This run uses the ASAP7 PDK with modified .lib files. The gates' delay, capacitance and power values were changed, so the results differ from those of the original ASAP7. The other PDK files (.lef, .gds, wire RC) are unchanged.

<file path="config.mk">
export PLATFORM = asap7
export DESIGN_NAME = mem_arbiter_flat
export DESIGN_NICKNAME = d
export VERILOG_FILES = /design/src/rtl/mem_arbiter_if.sv /design/src/rtl/mem_arbiter.sv /design/src/flat_wrapper.sv
export SDC_FILE = /design/constraint.sdc
export NUM_CORES = 1
export LEC_CHECK = 0
export BUFFER_PORTS_ARGS = -buffer_cell BUFx2_ASAP7_75t_R
export CAP_MARGIN = 5
export CORE_AREA = 1 1 17.7 14.6
export CORNER = TC
export DETAILED_ROUTE_END_ITERATION = 7
export DIE_AREA = 0 0 18.7 15.6
export GPL_ROUTABILITY_DRIVEN = 0
export PLACE_DENSITY = 0.85
export SYNTH_ARGS = -nofsm -noshare
export SYNTH_HDL_FRONTEND = slang
export SYNTH_SLANG_ARGS = --single-unit
export TC_NLDM_LIB_FILES = /design/modified/asap7sc7p5t_AO_RVT_TT_nldm_211120.lib /design/modified/asap7sc7p5t_INVBUF_RVT_TT_nldm_220122.lib /design/modified/asap7sc7p5t_OA_RVT_TT_nldm_211120.lib /design/modified/asap7sc7p5t_SIMPLE_RVT_TT_nldm_211120.lib /design/modified/asap7sc7p5t_SEQ_RVT_TT_nldm_220123.lib
</file>
<file path="constraint.sdc">
# times in ps, capacitances in fF
create_clock -name i_clk -period 324 [get_ports i_clk]
set_input_delay 64.8 -clock i_clk [delete_from_list [all_inputs] [get_ports i_clk]]
set_output_delay 64.8 -clock i_clk [all_outputs]
set_load 5 [all_outputs]
</file>
<file path="src/rtl/mem_arbiter_if.sv">
// Requester and memory-side bus bundle for the three-way memory arbiter.
// The slave modport is the arbiter's view; master is the requester/memory side.
interface mem_arbiter_if;
    logic [2:0]  i_req_valid;
    logic [2:0]  i_req_we;
    logic [95:0] i_req_addr;
    logic [95:0] i_req_wdata;
    logic [11:0] i_req_wmask;
    logic [2:0]  o_req_ack;
    logic [31:0] o_rdata;
    logic        o_err;
    logic [2:0]  o_grant;
    logic        o_mem_valid;
    logic        o_mem_we;
    logic [31:0] o_mem_addr;
    logic [31:0] o_mem_wdata;
    logic [3:0]  o_mem_wmask;
    logic        i_mem_ready;
    logic        i_mem_rvalid;
    logic [31:0] i_mem_rdata;

    modport slave (
        input  i_req_valid, i_req_we, i_req_addr, i_req_wdata, i_req_wmask,
        input  i_mem_ready, i_mem_rvalid, i_mem_rdata,
        output o_req_ack, o_rdata, o_err, o_grant,
        output o_mem_valid, o_mem_we, o_mem_addr, o_mem_wdata, o_mem_wmask
    );

    modport master (
        output i_req_valid, i_req_we, i_req_addr, i_req_wdata, i_req_wmask,
        output i_mem_ready, i_mem_rvalid, i_mem_rdata,
        input  o_req_ack, o_rdata, o_err, o_grant,
        input  o_mem_valid, o_mem_we, o_mem_addr, o_mem_wdata, o_mem_wmask
    );
endinterface

</file>
<file path="src/rtl/mem_arbiter.sv">
// Round-robin arbiter sharing one memory port between CPU fetch, CPU data and DMA,
// one transaction in flight, with a per-transaction response timeout.
module mem_arbiter #(
    parameter int TIMEOUT = 255
) (
    input  logic         i_clk,
    input  logic         i_rst,
    mem_arbiter_if.slave bus
);
    typedef enum logic [1:0] {IDLE, ISSUE, WAIT, RESP} state_t;

    localparam logic [7:0] LAST_COUNT = 8'(TIMEOUT - 1);

    state_t      state_reg;
    logic [1:0]  rr_reg;
    logic [7:0]  count_reg;
    logic [2:0]  grant_reg;
    logic [2:0]  ack_reg;
    logic [31:0] rdata_reg;
    logic        err_reg;
    logic        mem_valid_reg;
    logic        we_reg;
    logic [31:0] addr_reg;
    logic [31:0] wdata_reg;
    logic [3:0]  wmask_reg;

    logic [31:0] req_addr  [3];
    logic [31:0] req_wdata [3];
    logic [3:0]  req_wmask [3];
    logic [1:0]  order_idx [3];
    logic [2:0]  order_valid;
    logic [1:0]  win_idx;
    logic        any_valid;

    // Slot gi of the search order holds requester (rr + gi) mod 3.
    genvar gi;
    generate
        for (gi = 0; gi < 3; gi++) begin : g_req
            logic [2:0] rot;
            assign req_addr[gi]    = bus.i_req_addr[32*gi +: 32];
            assign req_wdata[gi]   = bus.i_req_wdata[32*gi +: 32];
            assign req_wmask[gi]   = bus.i_req_wmask[4*gi +: 4];
            assign rot             = {1'b0, rr_reg} + 3'(gi);
            assign order_idx[gi]   = (rot >= 3'd3) ? 2'(rot - 3'd3) : rot[1:0];
            assign order_valid[gi] = bus.i_req_valid[order_idx[gi]];
        end
    endgenerate

    assign any_valid = |bus.i_req_valid;
    assign win_idx   = order_valid[0] ? order_idx[0] :
                       order_valid[1] ? order_idx[1] : order_idx[2];

    always_ff @(posedge i_clk) begin
        if (i_rst) begin
            state_reg     <= IDLE;
            rr_reg        <= 2'd0;
            count_reg     <= 8'd0;
            grant_reg     <= 3'b000;
            ack_reg       <= 3'b000;
            rdata_reg     <= 32'd0;
            err_reg       <= 1'b0;
            mem_valid_reg <= 1'b0;
            we_reg        <= 1'b0;
            addr_reg      <= 32'd0;
            wdata_reg     <= 32'd0;
            wmask_reg     <= 4'd0;
        end else begin
            case (state_reg)
                IDLE: begin
                    if (any_valid) begin
                        grant_reg     <= 3'b001 << win_idx;
                        rr_reg        <= (win_idx == 2'd2) ? 2'd0 : win_idx + 2'd1;
                        we_reg        <= bus.i_req_we[win_idx];
                        addr_reg      <= req_addr[win_idx];
                        wdata_reg     <= req_wdata[win_idx];
                        wmask_reg     <= req_wmask[win_idx];
                        mem_valid_reg <= 1'b1;
                        count_reg     <= 8'd0;
                        state_reg     <= ISSUE;
                    end
                end
                ISSUE: begin
                    count_reg <= count_reg + 8'd1;
                    // An accept on the final allowed cycle is too late; the timeout wins.
                    if (count_reg == LAST_COUNT) begin
                        mem_valid_reg <= 1'b0;
                        rdata_reg     <= 32'd0;
                        err_reg       <= 1'b1;
                        ack_reg       <= grant_reg;
                        state_reg     <= RESP;
                    end else if (bus.i_mem_ready) begin
                        mem_valid_reg <= 1'b0;
                        state_reg     <= WAIT;
                    end
                end
                WAIT: begin
                    count_reg <= count_reg + 8'd1;
                    if (bus.i_mem_rvalid) begin
                        rdata_reg <= bus.i_mem_rdata;
                        err_reg   <= 1'b0;
                        ack_reg   <= grant_reg;
                        state_reg <= RESP;
                    end else if (count_reg == LAST_COUNT) begin
                        rdata_reg <= 32'd0;
                        err_reg   <= 1'b1;
                        ack_reg   <= grant_reg;
                        state_reg <= RESP;
                    end
                end
                RESP: begin
                    ack_reg   <= 3'b000;
                    rdata_reg <= 32'd0;
                    err_reg   <= 1'b0;
                    grant_reg <= 3'b000;
                    state_reg <= IDLE;
                end
                default: state_reg <= IDLE;
            endcase
        end
    end

    assign bus.o_req_ack   = ack_reg;
    assign bus.o_rdata     = rdata_reg;
    assign bus.o_err       = err_reg;
    assign bus.o_grant     = grant_reg;
    assign bus.o_mem_valid = mem_valid_reg;
    assign bus.o_mem_we    = we_reg;
    assign bus.o_mem_addr  = addr_reg;
    assign bus.o_mem_wdata = wdata_reg;
    assign bus.o_mem_wmask = wmask_reg;
endmodule

</file>
<file path="src/flat_wrapper.sv">
// flat-port wrapper written by rule: the top's interface ports become plain ports
module mem_arbiter_flat 
#(
    parameter int TIMEOUT = 255
)
  (i_clk, i_rst, bus_i_req_valid, bus_i_req_we, bus_i_req_addr, bus_i_req_wdata, bus_i_req_wmask, bus_i_mem_ready, bus_i_mem_rvalid, bus_i_mem_rdata, bus_o_req_ack, bus_o_rdata, bus_o_err, bus_o_grant, bus_o_mem_valid, bus_o_mem_we, bus_o_mem_addr, bus_o_mem_wdata, bus_o_mem_wmask);
  mem_arbiter_if bus_i ();
  input  logic i_clk;
  input  logic i_rst;
  input wire logic [$bits(bus_i.i_req_valid)-1:0] bus_i_req_valid;
  input wire logic [$bits(bus_i.i_req_we)-1:0] bus_i_req_we;
  input wire logic [$bits(bus_i.i_req_addr)-1:0] bus_i_req_addr;
  input wire logic [$bits(bus_i.i_req_wdata)-1:0] bus_i_req_wdata;
  input wire logic [$bits(bus_i.i_req_wmask)-1:0] bus_i_req_wmask;
  input wire logic [$bits(bus_i.i_mem_ready)-1:0] bus_i_mem_ready;
  input wire logic [$bits(bus_i.i_mem_rvalid)-1:0] bus_i_mem_rvalid;
  input wire logic [$bits(bus_i.i_mem_rdata)-1:0] bus_i_mem_rdata;
  output wire logic [$bits(bus_i.o_req_ack)-1:0] bus_o_req_ack;
  output wire logic [$bits(bus_i.o_rdata)-1:0] bus_o_rdata;
  output wire logic [$bits(bus_i.o_err)-1:0] bus_o_err;
  output wire logic [$bits(bus_i.o_grant)-1:0] bus_o_grant;
  output wire logic [$bits(bus_i.o_mem_valid)-1:0] bus_o_mem_valid;
  output wire logic [$bits(bus_i.o_mem_we)-1:0] bus_o_mem_we;
  output wire logic [$bits(bus_i.o_mem_addr)-1:0] bus_o_mem_addr;
  output wire logic [$bits(bus_i.o_mem_wdata)-1:0] bus_o_mem_wdata;
  output wire logic [$bits(bus_i.o_mem_wmask)-1:0] bus_o_mem_wmask;
  assign bus_i.i_req_valid = bus_i_req_valid;
  assign bus_i.i_req_we = bus_i_req_we;
  assign bus_i.i_req_addr = bus_i_req_addr;
  assign bus_i.i_req_wdata = bus_i_req_wdata;
  assign bus_i.i_req_wmask = bus_i_req_wmask;
  assign bus_i.i_mem_ready = bus_i_mem_ready;
  assign bus_i.i_mem_rvalid = bus_i_mem_rvalid;
  assign bus_i.i_mem_rdata = bus_i_mem_rdata;
  assign bus_o_req_ack = bus_i.o_req_ack;
  assign bus_o_rdata = bus_i.o_rdata;
  assign bus_o_err = bus_i.o_err;
  assign bus_o_grant = bus_i.o_grant;
  assign bus_o_mem_valid = bus_i.o_mem_valid;
  assign bus_o_mem_we = bus_i.o_mem_we;
  assign bus_o_mem_addr = bus_i.o_mem_addr;
  assign bus_o_mem_wdata = bus_i.o_mem_wdata;
  assign bus_o_mem_wmask = bus_i.o_mem_wmask;
  mem_arbiter #(.TIMEOUT(TIMEOUT)) u_core (.i_clk(i_clk), .i_rst(i_rst), .bus(bus_i));
endmodule
</file>
<file path="asap7_excerpts/config.mk">
# From asap7/config.mk (excerpt)
# The design's config.mk overrides what is set with ?=.
export DONT_USE_CELLS          = *x1p*_ASAP7* *xp*_ASAP7*
export DONT_USE_CELLS          += SDF* ICG*
export IO_PLACER_H             ?= M4
export IO_PLACER_V             ?= M5
export MIN_ROUTING_LAYER       ?= M2
export MIN_CLK_ROUTING_LAYER   ?= M4
export MAX_ROUTING_LAYER       ?= M7
</file>
<file path="asap7_excerpts/tech.lef">
# From asap7/lef/asap7_tech_1x_201209.lef (excerpt)
LAYER M1
  TYPE ROUTING ;
  DIRECTION VERTICAL ;
  PITCH 0.036 ;
  WIDTH 0.018 ;
END M1
LAYER M2
  TYPE ROUTING ;
  DIRECTION HORIZONTAL ;
  WIDTH 0.018 ;
  PITCH 0.045 0.036 ;
END M2
LAYER M3
  TYPE ROUTING ;
  DIRECTION VERTICAL ;
  PITCH 0.036 ;
  WIDTH 0.018 ;
END M3
LAYER M4
  TYPE ROUTING ;
  DIRECTION HORIZONTAL ;
  PITCH 0.048 ;
  WIDTH 0.024 ;
END M4
LAYER M5
  TYPE ROUTING ;
  DIRECTION VERTICAL ;
  PITCH 0.048 ;
  WIDTH 0.024 ;
END M5
LAYER M6
  TYPE ROUTING ;
  DIRECTION HORIZONTAL ;
  PITCH 0.064 ;
  WIDTH 0.032 ;
END M6
LAYER M7
  TYPE ROUTING ;
  DIRECTION VERTICAL ;
  PITCH 0.064 ;
  WIDTH 0.032 ;
  TYPE ROUTING ;
  DIRECTION VERTICAL ;
END M7
# From asap7/lef/asap7sc7p5t_28_R_1x_220121a.lef (excerpt)
SITE asap7sc7p5t
  CLASS CORE ;
  SIZE 0.054 BY 0.270 ;
END asap7sc7p5t
</file>
<file path="asap7_excerpts/setRC.tcl">
# From asap7/setRC.tcl (excerpt)
# kohm/um and fF/um, for estimates until the routed wires are extracted.
set_layer_rc -layer M2 -resistance 4.62311E-02 -capacitance 1.84542E-01
set_layer_rc -layer M3 -resistance 3.63251E-02 -capacitance 1.53955E-01
set_layer_rc -layer M4 -resistance 2.03083E-02 -capacitance 1.89434E-01
set_layer_rc -layer M5 -resistance 1.93005E-02 -capacitance 1.71593E-01
set_layer_rc -layer M6 -resistance 1.18619E-02 -capacitance 1.76146E-01
set_layer_rc -layer M7 -resistance 1.25311E-02 -capacitance 1.47030E-01
set_wire_rc -signal -resistance 3.23151E-02 -capacitance 1.73323E-01
set_wire_rc -clock -resistance 5.13971E-02 -capacitance 1.44549E-01
</file>
<file path="asap7_excerpts/modified/cells.lib">
/* Modified .lib (not the original ASAP7 values) */
/* An excerpt, not the whole library; the values are the modified ones that the flow read. Cells:
   for some kinds of gate, the type with the most instances after synthesis. Some cells of the worst
   setup path after synthesis are included. Some of that path's arcs have their delay table, with
   only the index points near the path's slews and loads. Where several tables fit an arc's edges,
   the slowest sets its delay; tables that set no delay on this path are left out. The other tables
   are samples, cut to their first index points. All files have the units and conditions of the
   first. Other cells, attributes and tables are omitted. */
/* /design/modified/asap7sc7p5t_AO_RVT_TT_nldm_211120.lib (modified) */
library (asap7sc7p5t_AO_RVT_TT_nldm_211120) {
  delay_model : table_lookup;
  capacitive_load_unit (1,ff);
  leakage_power_unit : "1pW";
  time_unit : "1ps";
  voltage_unit : "1V";
  nom_voltage : 0.7;
  lu_table_template (delay_template_7x7_x1) {
    variable_1 : input_net_transition;
    variable_2 : total_output_net_capacitance;
  }
  power_lut_template (power_template_7x7_x1) {
    variable_1 : input_transition_time;
    variable_2 : total_output_net_capacitance;
  }
  cell (AO32x1_ASAP7_75t_R) {
    area : 0.11664;
    leakage_power () {
      value : 135.601;
    }
    pin (Y) {
      direction : output;
      function : "(A1 * A2 * A3) + (B1 * B2)";
      internal_power () {
        related_pin : "B2";
        when : "(!A1 * !A2 * !A3 * B1)";
        rise_power (power_template_7x7_x1) {
          index_1 ("5, 10, 20");
          index_2 ("0.72, 1.44");
          values ( \
            "0.0975963, 0.101136", \
            "0.0951986, 0.0986974", \
            "0.0915191, 0.0941326" \
          );
        }
      }
    }
    pin (A1) {
      direction : input;
      capacitance : 0.708383;
    }
    pin (A2) {
      direction : input;
      capacitance : 0.58779;
    }
    pin (A3) {
      direction : input;
      capacitance : 0.656111;
    }
    pin (B1) {
      direction : input;
      capacitance : 0.624702;
    }
    pin (B2) {
      direction : input;
      capacitance : 0.565598;
    }
  }
  cell (AOI21x1_ASAP7_75t_R) {
    area : 0.11664;
    pin (Y) {
      direction : output;
      function : "(!A1 * !B) + (!A2 * !B)";
      timing () {
        related_pin : "A1";
        timing_sense : negative_unate;
        timing_type : combinational;
        cell_rise (delay_template_7x7_x1) {
          index_1 ("20, 40");
          index_2 ("0.36, 0.72, 1.44");
          values ( \
            "14.985, 17.4058, 21.7667", \
            "18.5122, 21.4732, 26.6596" \
          );
        }
      }
    }
    pin (A1) {
      direction : input;
      capacitance : 1.56865;
    }
    pin (A2) {
      direction : input;
      capacitance : 1.35824;
    }
    pin (B) {
      direction : input;
      capacitance : 1.59946;
    }
  }
}
/* /design/modified/asap7sc7p5t_INVBUF_RVT_TT_nldm_220122.lib (modified) */
library (asap7sc7p5t_INVBUF_RVT_TT_nldm_211120) {
  lu_table_template (delay_template_7x7_x1) {
    variable_1 : input_net_transition;
    variable_2 : total_output_net_capacitance;
  }
  cell (BUFx2_ASAP7_75t_R) {
    area : 0.0729;
    leakage_power () {
      value : 140.519;
    }
    pin (Y) {
      direction : output;
      function : "A";
    }
    pin (A) {
      direction : input;
      capacitance : 0.68922;
    }
  }
  cell (BUFx6f_ASAP7_75t_R) {
    area : 0.1458;
    pin (Y) {
      direction : output;
      function : "A";
      timing () {
        related_pin : "A";
        timing_sense : positive_unate;
        timing_type : combinational;
        cell_fall (delay_template_7x7_x1) {
          index_1 ("40, 80");
          index_2 ("2.88, 5.76");
          values ( \
            "26.1828, 28.4182", \
            "34.1554, 36.5888" \
          );
        }
      }
    }
    pin (A) {
      direction : input;
      capacitance : 1.5517;
    }
  }
  cell (INVx1_ASAP7_75t_R) {
    area : 0.04374;
    leakage_power () {
      value : 63.9485;
    }
    pin (Y) {
      direction : output;
      function : "!A";
    }
    pin (A) {
      direction : input;
      capacitance : 0.824504;
    }
  }
  cell (INVx2_ASAP7_75t_R) {
    area : 0.05832;
    pin (Y) {
      direction : output;
      function : "!A";
      timing () {
        related_pin : "A";
        timing_sense : negative_unate;
        timing_type : combinational;
        cell_fall (delay_template_7x7_x1) {
          index_1 ("5, 10");
          index_2 ("2.88, 5.76");
          values ( \
            "11.1266, 17.6044", \
            "13.4799, 19.8776" \
          );
        }
      }
    }
    pin (A) {
      direction : input;
      capacitance : 1.58644;
    }
  }
}
/* /design/modified/asap7sc7p5t_OA_RVT_TT_nldm_211120.lib (modified) */
library (asap7sc7p5t_OA_RVT_TT_nldm_211120) {
  lu_table_template (delay_template_7x7_x1) {
    variable_1 : input_net_transition;
    variable_2 : total_output_net_capacitance;
  }
  cell (OA211x2_ASAP7_75t_R) {
    area : 0.11664;
    pin (Y) {
      direction : output;
      function : "(A1 * B * C) + (A2 * B * C)";
      timing () {
        related_pin : "C";
        timing_sense : positive_unate;
        timing_type : combinational;
        when : "(A1 * A2 * B)";
        cell_fall (delay_template_7x7_x1) {
          index_1 ("10, 20");
          index_2 ("1.44, 2.88, 5.76");
          values ( \
            "42.1262, 46.5718, 53.5915", \
            "45.8934, 50.3341, 57.3212" \
          );
        }
      }
    }
    pin (A1) {
      direction : input;
      capacitance : 0.693091;
    }
    pin (A2) {
      direction : input;
      capacitance : 0.734009;
    }
    pin (B) {
      direction : input;
      capacitance : 0.559213;
    }
    pin (C) {
      direction : input;
      capacitance : 0.574325;
    }
  }
  cell (OA21x2_ASAP7_75t_R) {
    area : 0.10206;
    leakage_power () {
      value : 192.048;
    }
    pin (Y) {
      direction : output;
      function : "(A1 * B) + (A2 * B)";
    }
    pin (A1) {
      direction : input;
      capacitance : 0.787651;
    }
    pin (A2) {
      direction : input;
      capacitance : 0.830545;
    }
    pin (B) {
      direction : input;
      capacitance : 0.813169;
    }
  }
}
/* /design/modified/asap7sc7p5t_SIMPLE_RVT_TT_nldm_211120.lib (modified) */
library (asap7sc7p5t_SIMPLE_RVT_TT_nldm_211120) {
  lu_table_template (delay_template_7x7_x1) {
    variable_1 : input_net_transition;
    variable_2 : total_output_net_capacitance;
  }
  power_lut_template (power_template_7x7_x1) {
    variable_1 : input_transition_time;
    variable_2 : total_output_net_capacitance;
  }
  cell (AND3x1_ASAP7_75t_R) {
    area : 0.08748;
    leakage_power () {
      value : 90.684;
    }
    pin (Y) {
      direction : output;
      function : "(A * B * C)";
      timing () {
        related_pin : "A";
        timing_sense : positive_unate;
        timing_type : combinational;
        cell_rise (delay_template_7x7_x1) {
          index_1 ("5, 10");
          index_2 ("0.72, 1.44, 2.88");
          values ( \
            "24.3126, 28.511, 35.6912", \
            "25.7509, 30.0019, 37.0995" \
          );
        }
      }
    }
    pin (A) {
      direction : input;
      capacitance : 0.60155;
    }
    pin (B) {
      direction : input;
      capacitance : 0.564075;
    }
    pin (C) {
      direction : input;
      capacitance : 0.563336;
    }
  }
  cell (MAJx2_ASAP7_75t_R) {
    area : 0.13122;
    leakage_power () {
      value : 159.279;
    }
    pin (Y) {
      direction : output;
      function : "(A * B) + (A * C) + (B * C)";
      timing () {
        related_pin : "A";
        timing_sense : positive_unate;
        timing_type : combinational;
        cell_rise (delay_template_7x7_x1) {
          index_1 ("5, 10, 20");
          index_2 ("1.44, 2.88, 5.76");
          values ( \
            "21.5884, 25.4192, 31.9236", \
            "23.058, 26.8812, 33.3853", \
            "26.2804, 30.0887, 36.592" \
          );
        }
      }
    }
    pin (A) {
      direction : input;
      capacitance : 0.705189;
    }
    pin (B) {
      direction : input;
      capacitance : 1.3307;
    }
    pin (C) {
      direction : input;
      capacitance : 1.13163;
    }
  }
  cell (NAND2x1_ASAP7_75t_R) {
    area : 0.08748;
    leakage_power () {
      value : 72.076;
    }
    pin (Y) {
      direction : output;
      function : "(!A) + (!B)";
      timing () {
        related_pin : "A";
        timing_sense : negative_unate;
        timing_type : combinational;
        cell_rise (delay_template_7x7_x1) {
          index_1 ("5, 10, 20");
          index_2 ("0.72, 1.44, 2.88");
          values ( \
            "8.82053, 11.3401, 16.2544", \
            "10.2786, 12.8809, 17.7788", \
            "13.3881, 15.9413, 20.8999" \
          );
        }
      }
    }
    pin (A) {
      direction : input;
      capacitance : 1.38626;
    }
    pin (B) {
      direction : input;
      capacitance : 1.38646;
    }
  }
  cell (NOR2x1_ASAP7_75t_R) {
    area : 0.08748;
    leakage_power () {
      value : 63.1884;
    }
    pin (Y) {
      direction : output;
      function : "(!A * !B)";
      timing () {
        related_pin : "A";
        timing_sense : negative_unate;
        timing_type : combinational;
        cell_rise (delay_template_7x7_x1) {
          index_1 ("5, 10, 20");
          index_2 ("0.72, 1.44");
          values ( \
            "13.1995, 17.1897", \
            "15.338, 19.3596", \
            "18.7332, 23.2083" \
          );
        }
      }
    }
    pin (A) {
      direction : input;
      capacitance : 1.30177;
    }
    pin (B) {
      direction : input;
      capacitance : 1.32233;
    }
  }
  cell (OR2x2_ASAP7_75t_R) {
    area : 0.08748;
    leakage_power () {
      value : 198.246;
    }
    pin (Y) {
      direction : output;
      function : "(A) + (B)";
      internal_power () {
        related_pin : "B";
        rise_power (power_template_7x7_x1) {
          index_1 ("5, 10");
          index_2 ("1.44, 2.88");
          values ( \
            "0.167793, 0.176349", \
            "0.163979, 0.172471" \
          );
        }
      }
    }
    pin (A) {
      direction : input;
      capacitance : 0.633396;
    }
    pin (B) {
      direction : input;
      capacitance : 0.650955;
    }
  }
  cell (OR3x2_ASAP7_75t_R) {
    area : 0.10206;
    pin (Y) {
      direction : output;
      function : "(A) + (B) + (C)";
      timing () {
        related_pin : "C";
        timing_sense : positive_unate;
        timing_type : combinational;
        cell_fall (delay_template_7x7_x1) {
          index_1 ("10, 20, 40");
          index_2 ("1.44, 2.88, 5.76, 11.52");
          values ( \
            "54.2644, 60.4838, 70.3775, 86.9811", \
            "57.2875, 63.523, 73.4668, 90.0556", \
            "63.1219, 69.3443, 79.2645, 95.7654" \
          );
        }
      }
    }
    pin (A) {
      direction : input;
      capacitance : 0.739325;
    }
    pin (B) {
      direction : input;
      capacitance : 0.68889;
    }
    pin (C) {
      direction : input;
      capacitance : 0.725588;
    }
  }
  cell (XNOR2x2_ASAP7_75t_R) {
    area : 0.16038;
    leakage_power () {
      value : 189.23;
    }
    pin (Y) {
      direction : output;
      function : "(A * B) + (!A * !B)";
      timing () {
        related_pin : "A";
        timing_sense : positive_unate;
        timing_type : combinational;
        when : "B";
        cell_rise (delay_template_7x7_x1) {
          index_1 ("5, 10");
          index_2 ("1.44, 2.88");
          values ( \
            "32.6224, 38.1279", \
            "34.3424, 39.8472" \
          );
        }
      }
    }
    pin (A) {
      direction : input;
      capacitance : 1.10883;
    }
    pin (B) {
      direction : input;
      capacitance : 1.072;
    }
  }
}
/* /design/modified/asap7sc7p5t_SEQ_RVT_TT_nldm_220123.lib (modified) */
library (asap7sc7p5t_SEQ_RVT_TT_nldm_220123) {
  lu_table_template (delay_template_7x7) {
    variable_1 : input_net_transition;
    variable_2 : total_output_net_capacitance;
  }
  power_lut_template (passive_power_template_7x1) {
    variable_1 : input_transition_time;
  }
  cell (DFFHQNx1_ASAP7_75t_R) {
    area : 0.2916;
    leakage_power () {
      value : 252.711;
    }
    pin (QN) {
      direction : output;
      function : "IQN";
      timing () {
        related_pin : "CLK";
        timing_sense : non_unate;
        timing_type : rising_edge;
        cell_rise (delay_template_7x7) {
          index_1 ("5, 10");
          index_2 ("0.72, 1.44, 2.88");
          values ( \
            "38.915, 42.9596, 49.5468", \
            "40.3474, 44.3965, 50.9851" \
          );
        }
      }
    }
    pin (CLK) {
      direction : input;
      capacitance : 0.68362;
      internal_power () {
        when : "(!D * !QN)";
        fall_power (passive_power_template_7x1) {
          index_1 ("5, 10, 20");
          values ( \
            "0.418901, 0.416396, 0.412089" \
          );
        }
      }
    }
    pin (D) {
      direction : input;
      capacitance : 0.804704;
    }
    ff (IQN,IQNN) {
      clocked_on : "CLK";
      next_state : "!D";
    }
  }
}
</file>
(results with the modified .lib)
# == The excerpt's cells in the synthesized netlist ==
# synth_cell_usage
lib_cell,count,area_um2
OR2x2,140,12.247
INVx1,123,5.380
DFFHQNx1,121,35.284
AO32x1,102,11.897
AND3x1,74,6.474
BUFx2,67,4.884
NOR2x1,10,0.875
OA21x2,7,0.714
OA211x2,6,0.700
XNOR2x2,4,0.642
NAND2x1,4,0.350
AOI21x1,3,0.350
OR3x2,2,0.204
BUFx6f,1,0.146
MAJx2,1,0.131
INVx2,1,0.058
other types (15),146,16.592
total,812,96.928

# == Slew, load and delay along the worst setup path after synthesis ==
# OpenSTA, ideal clock, no wires.
# synth_launch
path_type,input -> register
input_arrival_ps,64.8
# synth_arcs
lib_cell,pins,edge_in_out,input_slew_ps,fanout,load_fF,arc_delay_ps
INVx2,A->Y,rise->fall,0.0,4,3.45,10.1
OA211x2,C->Y,fall->fall,16.6,2,2.33,47.4
OR3x2,C->Y,fall->fall,20.3,7,6.42,75.5
BUFx6f,A->Y,fall->fall,47.0,10,5.69,29.8
OR3x2,C->Y,fall->fall,12.1,2,3.14,62.0
AOI21x1,A1->Y,fall->rise,30.8,1,0.80,20.2
# synth_capture
t_arrival_ps,309.7
required_time_ps,309.0
slack_ps,-0.7

(results with the modified .lib)
==> results.tsv <==
stage	metric	value	unit
status	outcome	finished with violations	
status	violations	slew limit, setup timing	
floorplan	start_util	43.2	%
power	clkPwrFrac	35.3	%
cts	cts.clk_slew.worst_paths	17	ps
timing	max_freq	2890	MHz
final_layout	most-common-layout-cells	356 x BUFx2, 140 x OR2x2, 121 x INVx1, 120 x DFFHQNx1, 102 x AO32x1	
place	dp_worst_setup_slack	-32.0	ps
timing	worst_pin_slew	357	ps
place	io_buffers	354	
setup_path	critPathRequiredTime	395	ps
setup_path	critical_path.startpoint	u_core.rr_reg[1]$_SDFFE_PP0P_	
power	power.net_switching	0.603	mW
final_layout	area_growth	35.2	%
power	peakVddDrop	6250	uV
route	wl_m2	924	um
timing	fin_crit_sh	107	%
global_routing	grt_pass1_wl	4.39	mm
cts	cts_tree	built	
final_layout	nFillCells	1134	
route	wire_per_inst	2.31	um
final_layout	n_antenna_cell	0	
cts	clkLatencyLatePin	95	ps
floorplan	die_h	15.6	um
floorplan	fp.dieArea	292	um^2
setup_path	worstSetupEndpointType	register	
route	drt_iter0_markers	218	
min_path	worstHoldStart	bus_i_mem_rvalid	
power	pwr-share-seq	27.1	%
final_layout	fin_area	131	um^2
floorplan	core-area	225	um^2
place	placed_cell_area	124	um^2
power	pwr-share-comb	37.6	%
timing	whs	16.4	ps
cts	ctsHoldBuffers	0	
floorplan	die_w	18.7	um
setup_path	ff2ff_setup_slack	-22	ps
final_layout	drive_gt1_share	57.0	%
route	vias	9292	
setup_path	path_class	register to register	
route	dr_wl_m4	554	um
route	dr_wl_m3	1.28	mm
timing	relSlewSlack	-11.6	%
synth	synthesis.nets	1058	
route	via_per_inst	7.36	
timing	setup_ws	-21.9	ps
setup_path	endpoint	u_core.bus.o_mem_wdata[29]$_SDFFE_PP0P_	
timing	finClkSkew	11.6	ps
power	switching_share	40.3	%
global_routing	grt_pass1_vias	8739	
cts	cts_root_buffer	BUFx4	
route	route.detailed.drc	0	
setup_path	timing.rr.start	u_core.rr_reg[1]$_SDFFE_PP0P_	
cts	cts_num_sinks	121	
global_routing	grt_max_degree	111	
power	powerDensity	11400	nW/um^2
final_layout	final_cell_count_no_fill	1262	
synth	avgSynthCellArea	0.119	um^2
final_layout	nets	1396	
floorplan	io_pins	355	
synth	ys.flop_type	DFFHQNx1	
floorplan	rows	50	
power	power	1.50	mW
power	power.leakage	135	nW
min_path	min_path_type	primary input to register	
route	dr.max_layer_used	M5	
synth	netlist_area	96.9	um^2
cts	cts_buffers	17	
setup_path	critical-path-max-stage-delay	78	ps
synth	synthCells	812	
synth	synth_cell_types	31	
setup_path	regToRegEndpoint	u_core.bus.o_mem_wdata[29]$_SDFFE_PP0P_	
global_routing	grt.total_usage	11.7	%
global_routing	overflow	0	
setup_path	cp_slowest_cell	OR4x1	
place	dpl.hpwl	2.11	mm
timing	slew_viol_final	39	
setup_path	reg2reg_depth	5	
timing	fin_crit	346	ps
setup_path	arrival	417	ps
power	p_int	0.895	mW
setup_path	cp-start-kind	register	
setup_path	critPathMaxFanout	35	
synth	async_reset_ff_share	0	%
timing	hold_viol_final	0	
synth	ys_ff_latch	121	
run	max_cap_violations	0	
route	wirelength	2.92	mm
cts	htreeDepth	4	
cts	cts.path.max_buffers	2	
place	place_inst	1225	
route	firstDrtPassIters	4	
final_layout	multi_input_area	51.0	um^2
route	ant_nets	0	
final_layout	final_common_cell	BUFx2	
synth	yosysSeqAreaShare	36.4	%
timing	setup_viol	71	
setup_path	crit_chain	OR4x1, OAI21x1, BUFx10, OR2x2, AO32x1	
synth	synth-warning-count	1	
final_layout	regArea	35.3	um^2
timing	rsz0062_at_grt	yes	
[synth_stat cells, types with 3 or more instances]
library cell | number | area (um^2)
AND2x2 | 41 | 3.59
AND3x1 | 74 | 6.47
AO21x1 | 4 | 0.350
AO22x1 | 70 | 9.19
AO32x1 | 102 | 11.9
AOI21x1 | 3 | 0.350
BUFx2 | 67 | 4.88
BUFx3 | 8 | 0.700
DFFHQNx1 | 121 | 35.3
INVx1 | 123 | 5.38
NAND2x1 | 4 | 0.350
NOR2x1 | 10 | 0.875
OA211x2 | 6 | 0.700
OA21x2 | 7 | 0.714
OAI21x1 | 3 | 0.350
OR2x2 | 140 | 12.2
OR3x1 | 7 | 0.612
XNOR2x2 | 4 | 0.642
[routing by layer]
layer | vias to the layer above | GRT usage [%]
M1 | 3507 | -
M2 | 4641 | 25.5
M3 | 944 | 21.9
M4 | 200 | 6.74
M5 | 0 | 3.64
M6 | 0 | 0
M7 | - | 0
[how the worst min path moves through the flow]
stage	endpoint	slack [ps]	cells after the start
5_1_grt	u_core.bus.o_err$_SDFFE_PP0P_	13	3
4_1_cts	u_core.bus.o_err$_SDFFE_PP0P_	16	3
3_3_place_gp	u_core.bus.o_mem_valid$_SDFFE_PP0P_	63	1
2_1_floorplan	u_core.bus.o_mem_valid$_SDFFE_PP0P_	60	1
3_5_place_dp	u_core.bus.o_mem_valid$_SDFFE_PP0P_	62	1
6_report	u_core.bus.o_err$_SDFFE_PP0P_	16	3
[critical path, delay by kind of cell, from the launching register on]
kind / cells / cell delay (ps)
AO/OA/AOI/OAI: 2 / 61
buffers and inverters: 1 / 32
flip-flops: 1 / 63
AND/OR/NAND/NOR: 2 / 134
[power by group through the flow]
stage / clock, mW / sequential (mW) / combinational (mW)
final: 0.529 / 0.406 / 0.563
after global routing: 0.550 / 0.408 / 0.583
after CTS: 0.532 / 0.406 / 0.549
after detailed placement: 0 / 0.417 / 0.532
after global placement: 0 / 0.417 / 0.529
after floorplan: 0 / 0.414 / 0.390
[repair_timing]
action                                  4_1_cts  5_1_grt
endpoints found under the setup margin       68       71
pin swaps                                    19       25
resized for setup                            17       28
setup buffers                                 2        0
gates cloned                                  4        0
[logic make-up (layout without fill, tap and decap cells)]
family          count (synthesis)  after routing  share of synthesized area (%)
xor+xnor                        5              5                          0.827
flops                         121            121                           36.4
simple gates                  286            286                           26.2
buf+inv                       200            550                           11.5
compound gates                199            199                           25.0
fa+ha+maj                       1              1                          0.135
[through the flow]
step                TNS (ps)  util [%]
global route           -1060      58.3
floorplan                  0         -
detailed placement     -1865      55.3
finish                  -866      58.3
global placement       -1817      55.3
CTS                     -421      58.0
[final cells by class]
cell class,count,area share [%]
multi-input cells,491,39.0
flip-flops and latches,121,26.9
repair buffers,395,23.8
inverters,124,4.18
clock buffers,22,3.26
well taps,100,2.23
clock inverters,9,0.612
Note: power is estimated with default switching activity, not from simulation.
